==> config.mk <==
export PLATFORM = ihp-sg13g2
export DESIGN_NAME = zone_sdi_streamer
export DESIGN_NICKNAME = d
export VERILOG_FILES = /design/src/rtl/miniled_pkg.sv /design/src/rtl/sdi_word_shifter.sv /design/src/rtl/zone_sdi_streamer.sv
export SDC_FILE = /design/constraint.sdc
export NUM_CORES = 1
export LEC_CHECK = 0
export ABC_AREA = 1
export BUFFER_PORTS_ARGS = -buffer_cell sg13g2_buf_4
export CORE_AREA = 22 22 96 135
export CTS_CLUSTER_SIZE = 4
export DETAILED_ROUTE_END_ITERATION = 8
export DIE_AREA = 0 0 118 157
export PLACE_DENSITY_LB_ADDON = 0.25
export SLEW_MARGIN = 15
export SYNTH_ARGS = -nofsm -noshare
export SYNTH_HDL_FRONTEND = slang
export SYNTH_SLANG_ARGS = --single-unit
==> constraint.sdc <==
create_clock -name I_clk -period 1.8 [get_ports I_clk]
set_input_delay 0.54 -clock I_clk [delete_from_list [all_inputs] [get_ports I_clk]]
set_output_delay 0.54 -clock I_clk [all_outputs]
set_load 0.02 [all_outputs]
==> src/rtl/miniled_pkg.sv <==
// miniled_pkg: shared sizes, FSM state encoding and gray-to-PWM expansion for the zone SDI streamer
package miniled_pkg;
  localparam int ZONES      = 360;
  localparam int SCAN_LINES = 4;
  localparam int ZPS        = ZONES / SCAN_LINES;
  localparam int DCLK_DIV   = 4;
  localparam int LINE_GAP   = 8;
  localparam int WORD_W     = 16;
  localparam int GRAY_W     = 8;
  localparam int ADDR_W     = $clog2(ZONES);
  localparam int LINE_W     = $clog2(SCAN_LINES);
  localparam int ZONE_W     = $clog2(ZPS + 1);
  localparam int BIT_W      = $clog2(WORD_W);
  localparam int DIV_W      = $clog2(DCLK_DIV);
  localparam int GAP_W      = $clog2(LINE_GAP);

  typedef enum logic [2:0] {IDLE, FETCH, SHIFT, GAP, DONE} state_t;

  // Replicating the byte maps 0x00->0x0000 and 0xFF->0xFFFF (g*257)
  function automatic logic [WORD_W-1:0] expand_gray(input logic [GRAY_W-1:0] g);
    return {g, g};
  endfunction
endpackage

==> src/rtl/sdi_word_shifter.sv <==
// sdi_word_shifter: serialises 16-bit words MSB first on DCLK/SDI/LE and flags word boundaries
module sdi_word_shifter
  import miniled_pkg::*;
(
  input  logic              clk,
  input  logic              rst,
  input  logic              en_i,
  input  logic              ld_i,
  input  logic [WORD_W-1:0] word_i,
  input  logic [WORD_W-1:0] nxt_word_i,
  output logic              dclk_o,
  output logic              sdi_o,
  output logic              le_o,
  output logic              first_o,
  output logic              last_o
);
  logic [WORD_W-1:0] sr_q, sr_d;
  logic [DIV_W-1:0]  div_q, div_d;
  logic [BIT_W-1:0]  bit_q, bit_d;
  logic              period_end;

  // Divider steps every cycle; the bit index and shift register move only at the end of a DCLK period
  always_comb begin
    period_end = en_i && div_q == DIV_W'(DCLK_DIV - 1);
    div_d      = ld_i ? '0 : en_i ? (period_end ? '0 : div_q + 1'b1) : div_q;
    bit_d      = ld_i ? BIT_W'(WORD_W - 1) : period_end ? bit_q - 1'b1 : bit_q;
    sr_d       = ld_i ? word_i : period_end ? (bit_q == '0 ? nxt_word_i : {sr_q[WORD_W-2:0], 1'b0}) : sr_q;
    dclk_o     = en_i && div_q >= DIV_W'(DCLK_DIV / 2);
    sdi_o      = en_i && sr_q[WORD_W-1];
    le_o       = en_i && bit_q == '0;
    first_o    = en_i && bit_q == BIT_W'(WORD_W - 1) && div_q == '0;
    last_o     = period_end && bit_q == '0;
  end

  // Shift state registers
  always_ff @(posedge clk or posedge rst) begin
    if (rst) begin
      sr_q  <= '0;
      div_q <= '0;
      bit_q <= '0;
    end else begin
      sr_q  <= sr_d;
      div_q <= div_d;
      bit_q <= bit_d;
    end
  end
endmodule

==> src/rtl/zone_sdi_streamer.sv <==
// zone_sdi_streamer: reads 360 zone grays per frame and shifts them as 16-bit words into the LED driver chain (DAISY_REVERSE_EN reverses zone order per line)
module zone_sdi_streamer
  import miniled_pkg::*;
(
  input  logic              I_clk,
  input  logic              I_rst,
  input  logic              frame_start,
  output logic              rd_buf_en,
  output logic [ADDR_W-1:0] array_map,
  input  logic [GRAY_W-1:0] gray_data,
  output logic              DCLK,
  output logic              SDI,
  output logic              LE,
  output logic [LINE_W-1:0] scan_sel,
  output logic              busy,
  output logic              done
);
  state_t            state_q, state_d;
  logic [LINE_W-1:0] line_q, line_d;
  logic [ZONE_W-1:0] zone_q, zone_d;
  logic              fcnt_q, fcnt_d;
  logic [GAP_W-1:0]  gcnt_q, gcnt_d;
  logic              pre_q, pre_d;
  logic [WORD_W-1:0] nxt_q, nxt_d;
  logic [ZONE_W-1:0] rd_k;
  logic              sh_en, sh_ld, first, last;
  logic              start, last_zone, line_end, gap_end, last_line;

  function automatic logic [ADDR_W-1:0] zone_addr(input logic [LINE_W-1:0] l, input logic [ZONE_W-1:0] k);
`ifdef DAISY_REVERSE_EN
    return ADDR_W'(l) * ADDR_W'(ZPS) + ADDR_W'(ZPS - 1 - int'(k));
`else
    return ADDR_W'(l) * ADDR_W'(ZPS) + ADDR_W'(k);
`endif
  endfunction

  sdi_word_shifter u_shifter (
    .clk       (I_clk),
    .rst       (I_rst),
    .en_i      (sh_en),
    .ld_i      (sh_ld),
    .word_i    (expand_gray(gray_data)),
    .nxt_word_i(nxt_q),
    .dclk_o    (DCLK),
    .sdi_o     (SDI),
    .le_o      (LE),
    .first_o   (first),
    .last_o    (last)
  );

  // Next-state, buffer addressing and status decode; the next word is fetched while bit 15 of the current one is out
  always_comb begin
    start     = frame_start && (state_q == IDLE || state_q == DONE);
    last_zone = zone_q == ZONE_W'(ZPS - 1);
    line_end  = last && last_zone;
    gap_end   = gcnt_q == GAP_W'(LINE_GAP - 1);
    last_line = line_q == LINE_W'(SCAN_LINES - 1);
    sh_en     = state_q == SHIFT;
    sh_ld     = state_q == FETCH && fcnt_q;
    rd_buf_en = (state_q == FETCH && !fcnt_q) || (first && !last_zone);
    rd_k      = state_q == FETCH ? '0 : zone_q + 1'b1;
    array_map = rd_buf_en ? zone_addr(line_q, rd_k) : '0;
    busy      = state_q == FETCH || state_q == SHIFT || state_q == GAP;
    done      = state_q == DONE;
    scan_sel  = busy ? line_q : '0;
    state_d   = state_q;
    unique case (state_q)
      IDLE:    state_d = frame_start ? FETCH : IDLE;
      FETCH:   state_d = fcnt_q ? SHIFT : FETCH;
      SHIFT:   state_d = line_end ? GAP : SHIFT;
      GAP:     state_d = gap_end ? (last_line ? DONE : FETCH) : GAP;
      DONE:    state_d = frame_start ? FETCH : IDLE;
      default: state_d = IDLE;
    endcase
    line_d = start ? '0 : (state_q == GAP && gap_end && !last_line) ? line_q + 1'b1 : line_q;
    zone_d = (start || state_q == GAP) ? '0 : last ? zone_q + 1'b1 : zone_q;
    fcnt_d = state_q == FETCH && !fcnt_q;
    gcnt_d = state_q == GAP ? gcnt_q + 1'b1 : '0;
    pre_d  = sh_en && rd_buf_en;
    nxt_d  = pre_q ? expand_gray(gray_data) : nxt_q;
  end

  // Control registers; reset drops every output to 0 at once
  always_ff @(posedge I_clk or posedge I_rst) begin
    if (I_rst) begin
      state_q <= IDLE;
      line_q  <= '0;
      zone_q  <= '0;
      fcnt_q  <= 1'b0;
      gcnt_q  <= '0;
      pre_q   <= 1'b0;
      nxt_q   <= '0;
    end else begin
      state_q <= state_d;
      line_q  <= line_d;
      zone_q  <= zone_d;
      fcnt_q  <= fcnt_d;
      gcnt_q  <= gcnt_d;
      pre_q   <= pre_d;
      nxt_q   <= nxt_d;
    end
  end

  // Reads must always land inside the zone buffer
  assert property (@(posedge I_clk) disable iff (I_rst) rd_buf_en |-> array_map < ADDR_W'(ZONES));
endmodule
* Word level (Yosys, flattened, before mapping)
Cells that the tools add are included.
** Cells by class
- $lt $le $gt $ge :: 1
- Reductions and logical operators :: 31
- Multiplexer cells :: 22
- $mul :: 1
- $add $sub $neg :: 6
- Equal/unequal tests :: 9
** Operators with widths (count)
- 16-bit two-way mux :: 3
- 7-bit two-way mux :: 3
- 1-bit logical AND :: 15
- 2-bit two-way mux :: 7
- 3-bit case mux with 4 select lines :: 1
- 9-bit by 7-bit adder with 9-bit output :: 1
- 3-bit two-way mux :: 3
- 9-bit two-way mux :: 1
- 2-bit by 6-bit multiplier with 8-bit output (second input constant) :: 1
- 4-bit two-way mux :: 2
- 2-bit nonzero test :: 4
- 7-bit by 1-bit adder with 7-bit output (second input constant) :: 1
- 7-bit == test (second input constant) :: 1
- 3-bit by 2-bit == test with 1-bit output (second input constant) :: 2
- 3-bit == test (second input constant) :: 2
- 1-bit logical OR :: 5
- 2-bit by 1-bit adder with 2-bit output (second input constant) :: 2
- 2-bit == test (second input constant) :: 2
- 4-bit == test (second input constant) :: 1
- 4-bit zero test :: 1
- 4-bit by 1-bit subtractor with 4-bit output (second input constant) :: 1
- 3-bit by 1-bit adder with 3-bit output (second input constant) :: 1
- 3-bit by 1-bit == test with 1-bit output (second input constant) :: 1
- 1-bit zero test :: 3
- other kinds (5) :: 6
** Word-level totals
- Input bits :: 11
- Output and inout bits :: 17
- Logic and storage cells :: 80
- Bits in registers :: 55

* Longest topological paths before layout
Gate-level depths: netlist (run 1).
- Word-level depth :: 6
- Gate-level depth with buffers :: 14
- Depth with buffers taken out :: 14

* Cells and area by module
From an unflattened synthesis (run 1), not the netlist that was laid out.
** Unflattened totals
- Cells, all modules :: 372
- Area total of the unflattened synthesis :: 5211.0 um2
** Modules (own cells, without submodules)
- sdi_word_shifter :: times used 1, area an instance 2654.5 um2, sequential area each 1077.8 um2, cells each 198
- zone_sdi_streamer :: times used 1, area an instance 2556.5 um2, sequential area each 1224.7 um2, cells each 174

* Worst setup path after synthesis (run 1)
OpenSTA, ideal clock, no wires.
- Path kind :: reg2out
- Start :: register zone_q[0]
- End :: output array_map[8]
- Setup slack :: 0.104 ns
- Data required time :: 1.260 ns
- Buffers on the path :: 0
- Stages on the path, launching flop included :: 11
- Data arrival time :: 1.156 ns
- Cell sequence :: dfrbpq_1 -> nand3_1 -> xnor2_1 -> nand3_1 -> nand2_2 -> nand3_1 -> nand2_2 -> nand2_2 -> nand2_2 -> nand2_2 -> a21oi_1
** On the way
- Word-level cells in the longest chain between the ends :: 5
- Elaborated cells between the ends (all ways) :: 8
- Those cells by class :: add/sub: 2; eq/ne: 1; mux: 2; reduce/logical: 3
** Ends and longest elaborated chain
- start: declaration :: line zone_sdi_streamer.sv:20 : logic [ZONE_W-1:0] zone_q, zone_d;
- start signal: assignment :: line zone_sdi_streamer.sv:96 : zone_q <= zone_d;
- branches (longest 4 deep; another with 9-bit by 7-bit adder with 9-bit output)
- 9-bit two-way mux (*) :: line zone_sdi_streamer.sv:62 : array_map = rd_buf_en ? zone_addr(line_q, rd_k) : '0;
- end: declaration :: line zone_sdi_streamer.sv:9 : output logic [ADDR_W-1:0] array_map,
Mark *: on every way between the ends.

* Final worst setup path (run 1)
- Start :: register zone_q[1]
- End :: output array_map[7]
The elaborated chain is that of the path after synthesis.

==> run summary, run 1 <==
For the deepest level of the CTS H-tree, the log shows 3. After routing the design area is 5590 um^2. Of the total power, the share spent switching nets is 13.2%. The layout overhead on the synthesized area is 23.6%.

The worst hold path belongs to the class reg2reg. After Yosys synthesis, and, or, nand and nor cells account for 23.2% of the synthesized area. The root buffer cell chosen for the clock tree is buf_4. Setup repair after global routing could not meet its margin everywhere.

For this design the top-level I/O count stands at 28. The number of failing hold endpoints at the final stage was 0. The critical path is of the reg2out type. In this run the worst setup path begins at zone_q[1]. Including well taps, the total number of placed cells is 353.

The setup check on the worst reg-to-reg path leaves a slack of 240 ps. The run finished, with violations left. The global-route congestion overflow total was 0; the biggest cell delay along the critical path was 210 ps. The count of cells in the finished layout, fillers not included, comes to 390. The logs give 8100 um^2 for the area inside the core boundary and 192 nW for the standby leakage power. The final route contains 2,351 vias. In this run the critical register-to-register path is launched from state_q[0].

For the area occupied by multi-input gates, the log shows 1930 um^2. The instance count along the most critical hold path was 1; the number of DRC violations after detailed-routing iteration 0 was 157. For the count of TritonRoute iterations in the first routing pass, the log shows 4.

Minimum period implied by the final worst setup slack: 2090 ps. Of the total power, registers draw 75.7%. The library cell used most frequently in the layout, excluding fill and tap cells, is buf_1. The routed via count divided by cell count works out to 6.03.

Dividing the synthesized area by the synthesized cell count gives 15.0 um^2. The logs give 0 for the antenna violation net count after detailed routing and 0 for the number of pins exceeding their max-slew limit in the final report. Input and output buffers added on the ports amount to 27. TritonCTS built the clock tree.

Cell repeated most along the worst path: nand2_2. The tools report the diode insertion count for antenna repair as 0. At the worst endpoint, the required time is 1260 ps. For the critical path data arrival time, the log shows 1550 ps. The layout has 394 filler cells. For the worst-skew pair, the clock arrives at the later sink with an insertion delay of 230 ps.

In this run the cell area of the synthesized design comes to 4520 um^2. The net count of the finished layout is 402. Clock-pin slew was measured on the worst setup and hold paths at 40 ps.

The synthesized design contains 47 register bits. In the routed design, unresolved DRC markers number 0. In this run the power density over the cells is 326 nW/um^2.

At the pin with the least slew margin, the transition time is 324 ps. The tap cell instance count was 0. The number of buffers between clock root and the deepest sink was 2; the synthesized-area fraction occupied by ao, oa, aoi and oai cells was 13.6%. For this run, the total global-route usage over all layers was measured as 6.76%.

Counting every sink on the clock net gives 47. The signal on the critical path passes through nand3_1 > xnor2_1 > nand3_1 > nand2_2 > nand3_1 > nand2_2 > nand2_2 > nand2_2 > nand2_2 > nand2_2 > nor2b_2 > buf_8. Endpoint of the worst register-to-register path: u_shifter.sr_q[14].

On the final layout, the worst clock skew is 3.73 ps. Of the total power, combinational logic draws 2.4%. For the net count after synthesis, the log shows 312. For the worst flop-to-flop path, the logic depth is 12. The congestion estimate from routability-driven global placement came to 0.509.

The run gives 0 as the number of antenna violations at the first check in global routing. Entering global routing, the biggest net connects 9 pins. Of the cells placed in the final design, the portion with a size suffix greater than 1 is 24.4%. Via count of the first global-routing pass: 2,262. In the final layout, flip-flops and latches occupy 2310 um^2.

In the layout the commonest cells are 50 x buf_1, 48 x inv_1, 42 x dfrbpq_1. The clock network burns 21.9% of the power. The number of clock buffers added by TritonCTS is 9.

In this run the tightest slew margin relative to its limit is 87.1%. Across the VDD grid, the largest voltage drop is 1.84 mV. Synthesis produced 301 cells. The critical-path cell with the highest stage delay is dfrbpq_2. The logs give 0.000241 W for the reported net switching power and 0 for the number of max-cap violations. In this run the worst path has a maximum fanout of 4.

STA classifies the critical path endpoint as a primary output. The number of max-fanout violations in the final report was 0. Derived from the worst setup path, the maximum achievable clock frequency is 479 MHz. The tools report the final worst setup slack as -289 ps. Cell internal power was estimated by the tool at 0.00158 W. The final number of setup-violating endpoints was 8; the placed wire-length estimate after detailed placement was 6350 um.

The floorplan row count is 29, and the overall die width is 118 um. The number of warnings reported in the yosys synthesis log came out at 1. The launch point of the worst hold path was gcnt_q[0]. The total routed wirelength came out at 8540 um. The run gives 13,800 um as the wire length of the first global-routing pass. The worst path uses 116% of the clock period.

For this configuration, the core starts out at a cell density of 55.8%. The total die area came out at 18,500 um^2. The path with the worst hold slack has its endpoint at gcnt_q[0].

By area, the combinational part of the netlist is dominated by simple AND/OR/NAND/NOR gates. After synthesis, the share of cell area in mux cells is 2.41%. The element type at the critical path start is a flop.

After detailed routing, the average wire length per cell comes to 21.9 um. Summing all placed instances gives a cell area of 5090 um^2. The die boundary height is 157 um. The synthesized netlist devotes 1.61% of its cell area to XOR and XNOR gates. The final reports fail on negative setup slack.

For this run, the register share of the synthesized area comes to 50.9%. The post-synthesis cell type count is 29.
metal layers:
| layer | wire (um) | track usage (%) | vias up |
|---|---|---|---|
| Metal1 | - | - | 1210 |
| Metal2 | 4930 | 19.7 | 1056 |
| Metal3 | 3060 | 8.64 | 85 |
| Metal4 | 544 | 0.265 | 0 |
| Metal5 | 0 | 0 | - |
worst max-delay path, delay by kind of cell (launching register included):
family / cells / cell delay (ps)
simple gates: 10 / 870
flops: 1 / 210
buf+inv: 1 / 90
xor+xnor: 1 / 160
cells by family (layout without fill, tap and decap cells):
family / after synthesis / in the layout
flops: 47 / 47
simple gates: 120 / 120
xor+xnor: 5 / 5
mux: 6 / 6
compound gates: 62 / 62
buf+inv: 61 / 150
synth_stat cells (all sizes together):
library cell	number	area [um^2]
inv	53	305
dfrbpq	47	2300
nand2	37	301
nor2	35	279
a21oi	25	232
a22oi	18	195
nand3	16	145
nor3	16	152
o21ai	16	145
buf	8	70.8
nor2b	7	70.8
mux2	6	109
nand4	4	43.5
xnor2	4	58.1
a221oi	2	29.0
nand2b	2	18.1
nand3b	2	25.4
a21o	1	12.7
nor4	1	10.9
xor2	1	14.5
worst max path at each step:
| stage | slack [ps] | depth (start not counted) | to |
|---|---|---|---|
| floorplan | 100 | 10 | array_map[8] |
| global placement | 20 | 14 | array_map[7] |
| detailed placement | -20 | 14 | array_map[7] |
| global route | -470 | 12 | array_map[7] |
| CTS | -230 | 14 | array_map[7] |
| finish | -290 | 12 | array_map[7] |
cell type report:
type                            count  share of cell area, %
Sequential cell                    47                   41.4
Multi-Input combinational cell    193                   34.6
Timing Repair Buffer               87                   16.0
Clock buffer                        9                   2.34
Inverter                           53                   5.55
Clock inverter                      1                 0.0974
sequential cells by signal, indices dropped and copies added, names as in the netlist:
| register | count |
|---|---|
| u_shifter.sr_q | 16 |
| nxt_q | 8 |
| zone_q | 7 |
| u_shifter.bit_q | 4 |
| gcnt_q | 3 |
| state_q | 3 |
| line_q | 2 |
| u_shifter.div_q | 2 |
| fcnt_q | 1 |
| pre_q | 1 |
per-stage QoR:
step / worst slack [ps] / util (%) / hold slack, ps / TNS [ps] / total power, W
5_1_grt: -470 / 68.9 / 293 / -2660 / 0.00187
3_3_place_gp: 15.1 / 62.8 / 255 / 0 / 0.00143
4_1_cts: -229 / 68.0 / 275 / -1430 / 0.00183
6_report: -289 / 68.9 / 274 / -1390 / 0.00182
2_1_floorplan: 104 / - / 246 / 0 / 0.00141
3_5_place_dp: -20.4 / 62.8 / 262 / -55.1 / 0.00144
power groups by stage:
stage / sequential (W) / combinational [W] / clock (W)
after CTS: 0.00138 / 0.0000437 / 0.000410
after detailed placement: 0.00139 / 0.0000434 / 0
final: 0.00138 / 0.0000431 / 0.000399
after floorplan: 0.00139 / 0.0000194 / 0
after global routing: 0.00138 / 0.0000479 / 0.000448
after global placement: 0.00139 / 0.0000422 / 0
what timing repair did:
action,4_1_cts,5_1_grt
setup buffers,35,9
endpoints found under the hold margin,0,0
pin swaps,9,20
gates resized for setup,14,22
setup endpoints to repair,8,10
hold buffers,0,0
Note: power is estimated with default switching activity, not from simulation.
==> run 2, diff against run 1 <==
Settings changed: CORE_AREA 22 22 96 135 to 22 22 112 115, DIE_AREA 0 0 118 157 to 0 0 134 137, HOLD_SLACK_MARGIN set to 0.03.
==> run summary, run 2 (synthesized netlist as in run 1, its figures left out) <==
The max-slew headroom at the worst pin was 89.0% (+1.9 points). For the placed wire-length estimate after detailed placement, the log shows 6390 um (+0.65%). The Metal3 wire length was 3450 um (+13%); the total number of vias was 2,473 (+5.2%). The run gives 399 (+1.3%) as the count of filler cells inserted in the layout.

The slew at the pin closest to its max-slew limit is 276 ps (-47.6 ps). The critical-path cell with the highest stage delay is dfrbpq_2. The largest registers in the layout are u_shifter.sr_q: 16 flops, nxt_q: 8 flops, zone_q: 7 flops. The utilization after layout is 71.1% (+2.2 points), and the count of buffering cells on the critical path with inverters included is 2 (+1). The global router's overall resource usage came out at 6.72% (-0.033 points). Pin count of the biggest net entering global routing: 9 (unchanged).

The standby leakage power was 183 nW (-4.8%). The path class of the tightest hold or removal check is reg2reg. The fraction of final layout cells sized beyond drive strength 1 is 25.2% (+0.88 points).

The number of pins exceeding their max-slew limit in the final report came out at 0 (unchanged). The initial cell density of the core is 55.5% (-0.27 points), and the minimum period implied by the final worst setup slack is 2180 ps (+93.5 ps). The wire length of the first global-routing pass was 13,900 um (+1.2%); the number of max-cap violations was 0 (unchanged).

The tools report the number of failing hold endpoints at the final stage as 0 (unchanged). For the number of antenna violations at the first check in global routing, the log shows 0 (unchanged). The final number of setup-violating endpoints is 10 (+2). The count of TritonRoute iterations in the first routing pass was 4 (unchanged). For the maximum clock frequency, the log shows 458 MHz (-4.3%). The Metal2 layer wirelength in the final routing is 5240 um (+6.2%), and the worst setup slack for register-to-register paths is -280 ps (-520 ps). The worst setup path is of the reg2out kind. The tools report the deepest level of the CTS H-tree as 3 (unchanged). The checks that failed: negative setup slack. Total routed wirelength: 9140 um (+7.0%). The final cycle utilization of the critical path works out to 121% (+5.2 points). For the floorplan row count, the log shows 24 (-17%). In this run the critical register-to-register path is captured at zone_q[3]. Ranked by flip-flop count, first place goes to u_shifter.sr_q. The worst min-delay path endpoint was gcnt_q[0].

The run finished, with violations left. For the diode insertion count for antenna repair, the log shows 0 (unchanged). For the number of DRC violations after detailed-routing iteration 0, the log shows 198 (+26%).

The top cell types in the final layout, fill and taps aside, are 64 x buf_1, 46 x inv_1, 44 x dfrbpq_1. For the via count of the first global-routing pass, the log shows 2,348 (+3.8%). The antenna violation net count after detailed routing is 0 (unchanged), and the number of buffers between clock root and the deepest sink is 2 (unchanged).

The DRC violation count after routing was 0 (unchanged); the overall die width was 134 um (+14%). The count of nets after finishing is 428 (+6.5%). For the number of placed I/O pins, the log shows 28 (unchanged). The area inside the core boundary was 8140 um^2 (+0.49%). The run gives 4.23 ps (+0.501 ps) as the worst setup skew after layout. The number of port buffers works out to 27 (unchanged).

The instance count along the most critical hold path is 1 (unchanged). The tools report the launch point of the worst hold path as gcnt_q[0]. On the critical path the largest part of the delay comes from simple AND/OR/NAND/NOR gates. The placer congestion estimate was 0.499 (-1.9%). The maximum fanout along the worst path is 4 (unchanged), and the critical path depth in cells is 13 (+1). For the critical path data arrival time, the log shows 1640 ps (+90 ps).

Leaving out fill and tap cells, the most frequent cell in the layout is buf_1. STA classifies the critical path endpoint as a primary output. The post-cts hold buffer count came out at 0 (unchanged).

The clock-pin slew on the worst setup and hold paths came out at 50 ps (about the same). TritonCTS built the clock tree. The clock network latency to the later pin of the worst-skew pair is 230 ps (about the same).

The routed length per instance came out at 22.0 um (+0.32%). Clock tree synthesis selected as its root buffer the cell buf_4. For the number of max-fanout violations in the final report, the log shows 0 (unchanged).

Setup repair after global routing could not meet its margin everywhere. For the tap cell instance count, the log shows 0 (unchanged). The worst reg-to-reg path cell count was 24 (+12); the total number of clock tree sinks was 47 (unchanged). The Metal4 wire length was 444 um (-18%); the global-route congestion overflow total was 0 (unchanged). For the final non-filler cell total, the log shows 416 (+6.7%).

STA classifies the critical path startpoint as a flop. The worst register-to-register path begins at zone_q[1]. Compared with the post-synthesis result, the final layout area differs by 28.1%. The flip-flop count of the largest register after layout was 16 (unchanged); the power per unit of standard cell area was 316 nW/um^2 (-2.9%).

Traced cell by cell, the critical path runs through nand3_1 > xnor2_1 > buf_1 > nand3_1 > nand2_2 > nand3_1 > nand2_2 > nand2_2 > nand2_2 > nand2_2 > nand2_2 > nor2b_2 > buf_8. The tools report the peak supply drop as 6.28 mV (+240%). The die boundary height was 137 um (-13%).

The number of placed instances with taps included was 356 (+0.85%). The biggest cell delay along the critical path works out to 210 ps (about the same). Among the stages of the critical path, the cell type that occurs most often is nand2_2.

For the total die area, the log shows 18,400 um^2 (-0.91%). The routed via count divided by cell count works out to 5.94 (-1.4%). The run gives 9 (unchanged) as the number of buffers inserted during clock tree synthesis. The final worst setup slack is -383 ps (-93.5 ps), and the required time at the worst-slack endpoint is 1260 ps (about the same).
==> run 2: cell count changes in the layout (fill, tap and decap cells not counted), sizes merged <==
cell,previous run,this run
buf,96,122
==> run 2: worst max path at each step <==
| stage | from | end |
|---|---|---|
| after global placement | zone_q[0] | array_map[7] |
| after floorplan | zone_q[0] | array_map[8] |
| after CTS | zone_q[1] | array_map[6] |
| after global routing | zone_q[1] | array_map[7] |
| after detailed placement | zone_q[0] | array_map[7] |
| final | zone_q[1] | array_map[7] |
==> run 2: final cells by class <==
| class | count | area, um^2 | share of cell area [%] |
|---|---|---|---|
| Sequential cell | 47 | 2310 | 39.8 |
| Inverter | 53 | 310 | 5.36 |
| Clock inverter | 1 | 5.44 | 0.0940 |
| Timing Repair Buffer | 113 | 1120 | 19.3 |
| Multi-Input combinational cell | 193 | 1920 | 33.1 |
| Clock buffer | 9 | 131 | 2.26 |
==> run 2: worst reg2reg max path: cells and delay by family (launching register included) <==
family                 cells  stage delay (ps)
buffers and inverters     20             1340
flip-flops                 1              210
AND/OR/NAND/NOR            2              200
XOR/XNOR                   1              130
AO/OA/AOI/OAI              1               50
==> run 2: report_power, final <==
| group | switching, W | internal [W] |
|---|---|---|
| Combinational | 0.0000240 | 0.0000206 |
| Sequential | 0.00000349 | 0.00137 |
| Clock | 0.000225 | 0.000185 |
| Total | 0.000252 | 0.00158 |
==> run 2: timing repair <==
item | CTS | global route
setup buffers | 34 | 24
endpoints found under the setup margin | 9 | 14
pin swaps | 12 | 18
gates resized for setup | 21 | 23
cloned | 0 | 0
==> run 2: layer usage <==
| layer | up-vias | GRT usage [%] | part of all wire (%) |
|---|---|---|---|
| Metal5 | - | 0 | 0.044 |
| Metal4 | 2 | 0.226 | 4.9 |
| Metal3 | 92 | 9.11 | 38 |
| Metal2 | 1117 | 18.7 | 57 |
| Metal1 | 1262 | - | - |
==> run 2: per-stage QoR <==
| stage | total power, W | setup TNS (ps) | hold slack [ps] | setup slack (ps) | cell area (um^2) |
|---|---|---|---|---|---|
| CTS | 0.00184 | -1400 | 275 | -230 | 5570 |
| finish | 0.00183 | -2430 | 270 | -383 | 5790 |
| floorplan | 0.00141 | 0 | 246 | 104 | 4520 |
| global placement | 0.00144 | 0 | 258 | 18.6 | 5120 |
| global route | 0.00188 | -3490 | 292 | -495 | 5790 |
| detailed placement | 0.00144 | -79.5 | 264 | -50.2 | 5120 |
==> run 3, diff against run 2 <==
Settings changed: CORE_AREA 22 22 112 115 to 22 22 124 127, DIE_AREA 0 0 134 137 to 0 0 146 149, TNS_END_PERCENT set to 20.
==> run summary, run 3 (synthesized netlist as in run 1, its figures left out) <==
The antenna violation net count after detailed routing is 0 (unchanged). The run gives 230 ps (about the same) as the clock network latency to the later pin of the worst-skew pair. The logs give 0 (unchanged) for the number of max-cap violations and -21.6 ps (+28.6 ps) for the worst setup slack after placement. The flow ran to the end, but the final reports show violations. The routed via count divided by cell count is 5.84 (-1.7%), and the die boundary height is 149 um (+8.8%).

STA classifies the critical path startpoint as a flop. The count of TritonRoute iterations in the first routing pass came out at 4 (unchanged). Post-place instance area: 5120 um^2 (+0.14%). The library cell used most frequently in the layout, excluding fill and tap cells, is inv_1. Flip-flop count of the largest register after layout: 16 (unchanged). The required time at the worst-slack endpoint was 1260 ps (about the same). The register with the most flip-flops in the final layout is u_shifter.sr_q. The total number of vias is 2,215 (-10%). The logs give 0 (unchanged) for the diode insertion count for antenna repair and 0 (unchanged) for the number of antenna violations at the first check in global routing.

The floorplan row count is 27 (+13%). For the number of failing hold endpoints at the final stage, the log shows 0 (unchanged). The logs give 1870 um^2 (-2.6%) for the area occupied by multi-input gates and 0 (unchanged) for the number of pins exceeding their max-slew limit in the final report. The run gives 265 um (-40%) as the Metal4 wire length.

By startpoint and endpoint, the worst setup path is classified as reg2out. The logs give 3.17 mV (-50%) for the peak supply drop and 0 (unchanged) for the DRC violation count after routing. STA classifies the critical path endpoint as a primary output.

The final worst setup slack came out at -304 ps (+78.2 ps). In the final layout, the registers with the most flip-flops are u_shifter.sr_q: 16 flops, nxt_q: 8 flops, zone_q: 7 flops. The run gives 1560 ps (-80 ps) as the critical path data arrival time. Global router's overall resource usage: 5.43% (-1.3 points). The tools report the tap cell instance count as 0 (unchanged).

For the area inside the core boundary, the log shows 10,400 um^2 (+28%). Number of buffers between clock root and the deepest sink: 2 (unchanged). The routed length per instance came out at 21.4 um (-2.6%). The post-cts hold buffer count is 0 (unchanged). The library cells used most frequently in the layout, excluding fill and tap cells, are 49 x inv_1, 44 x dfrbpq_1, 42 x buf_1. Layout overhead on the synthesized area: 19.5%. For the total number of clock tree sinks, the log shows 47 (unchanged). The minimum period implied by the final worst setup slack was 2100 ps (-78.2 ps); the global-route congestion overflow total was 0 (unchanged).

Count of nets after finishing: 391 (-8.6%). The tree is rooted in a buf_4. The tools report the pin count of the biggest net entering global routing as 9 (unchanged).

The initial cell density of the core was 43.5% (-12 points); the placed wire-length estimate after detailed placement was 6370 um (-0.30%). The deepest level of the CTS H-tree is 3 (unchanged). The Metal2 layer wirelength in the final routing is 4380 um (-16%), and the sequential cell area is 2310 um^2 (unchanged). The number of port buffers is 27 (unchanged), and the number of placed I/O pins is 28 (unchanged). The final number of setup-violating endpoints came out at 8 (-2).

Setup repair after global routing could not meet its margin everywhere. The wire length of the first global-routing pass was 13,400 um (-3.7%). The max-slew headroom at the worst pin was 87.8% (-1.2 points); the fraction of final layout cells sized beyond drive strength 1 was 20.3% (-4.9 points).

The final cycle utilization of the critical path was 117% (-4.3 points). The tools report the Metal3 wire length as 3460 um (+0.35%). The maximum clock frequency was 475 MHz (+3.7%); the total die area was 21,800 um^2 (+18%).

The final standard cell area without fillers was 5400 um^2 (-6.7%); the standby leakage power was 339 nW (+85%). The checks that failed: negative setup slack. The overall die width was 146 um (+9.0%); the number of max-fanout violations in the final report was 0 (unchanged). The maximum fanout along the worst path works out to 5 (+1).

TritonCTS built the clock tree. The power per unit of standard cell area is 338 nW/um^2 (+6.8%). The min-delay analysis places its worst path in the category reg2reg. The run gives 615 (+54%) as the count of filler cells inserted in the layout. The placer congestion estimate was 0.519 (+3.8%). The slew at the pin closest to its max-slew limit is 305 ps (+29.1 ps), and the number of DRC violations after detailed-routing iteration 0 is 108 (-45%). The clock-pin slew on the worst setup and hold paths is 50 ps (about the same), and the via count of the first global-routing pass is 2,336 (-0.51%). The total routed wirelength was 8110 um (-11%); the worst setup skew after layout was 4.68 ps (+0.448 ps).

Number of buffers inserted during clock tree synthesis: 9 (unchanged).
## run 3: cell count changes in the layout (fill, tap and decap cells not counted), moves of 3 or more
| cell | before | now |
|---|---|---|
| nor2_1 | 21 | 25 |
| inv_1 | 46 | 49 |
| nand2_1 | 24 | 27 |
| nand2_2 | 13 | 10 |
| buf_2 | 19 | 6 |
| buf_1 | 64 | 42 |
| buf_8 | 5 | 2 |
| inv_2 | 6 | 3 |
| nor2_2 | 14 | 10 |
## run 3: final cells by class
class / count / share of cell area (%)
flip-flops and latches: 47 / 42.7
multi-input cells: 193 / 34.6
repair buffers: 76 / 14.5
inverters: 53 / 5.64
clock buffers: 9 / 2.42
clock inverters: 1 / 0.101
## run 3: repair_timing
item                       4_1_cts  5_1_grt
setup buffers                    7        7
gates resized for setup          6        4
pin swaps                        2        9
setup endpoints to repair        9       10
## run 3: power breakdown
group	switching (W)	total (W)	internal, W
clock	0.000217	0.000403	0.000185
sequential	0.00000338	0.00138	0.00137
combinational	0.0000235	0.0000455	0.0000220
## run 3: layer usage
layer | part of all wire, % | global-route usage, % | up-vias
Metal5 | 0 | 0 | -
Metal4 | 3.3 | 0 | 0
Metal3 | 43 | 8.25 | 27
Metal2 | 54 | 14.3 | 996
Metal1 | - | - | 1192
## run 3: critical path, stage by stage, from the launching register on
cell      delay [ps]
dfrbpq_2         210
nand3_1           70
buf_1             90
nand3_1          160
nor2_2           100
a21oi_2           50
nand2_2           50
nand3_1          130
nand2_2           70
nand2_2           60
nand2_2           50
nand2_2           60
nand2_2           40
nor2b_2          110
buf_8             90
## run 3: path summary, 6_finish.rpt
path                       cells past startpoint  slack [ps]       start           endpoint
max                                           14        -300   zone_q[0]       array_map[7]
min                                            1         280   gcnt_q[0]          gcnt_q[0]
max reg2reg                                   12         250  state_q[2]  u_shifter.sr_q[1]
min reg2reg                                    1         280   gcnt_q[0]          gcnt_q[0]
max in group asynchronous                      4         810       I_rst           nxt_q[7]
min in group asynchronous                      2         680       I_rst         state_q[0]
## run 3: stage by stage
stage / power, W / util [%] / TNS [ps] / cells / hold slack, ps
after CTS: 0.00184 / 51.4 / -1320 / 372 / 284
after detailed placement: 0.00144 / 49.3 / -41.5 / 355 / 271
after global routing: 0.00188 / 52.0 / -2640 / 379 / 313
final: 0.00183 / 52.0 / -1470 / 379 / 284
after floorplan: 0.00141 / - / 0 / 301 / 246
after global placement: 0.00144 / 49.3 / 0 / 355 / 255
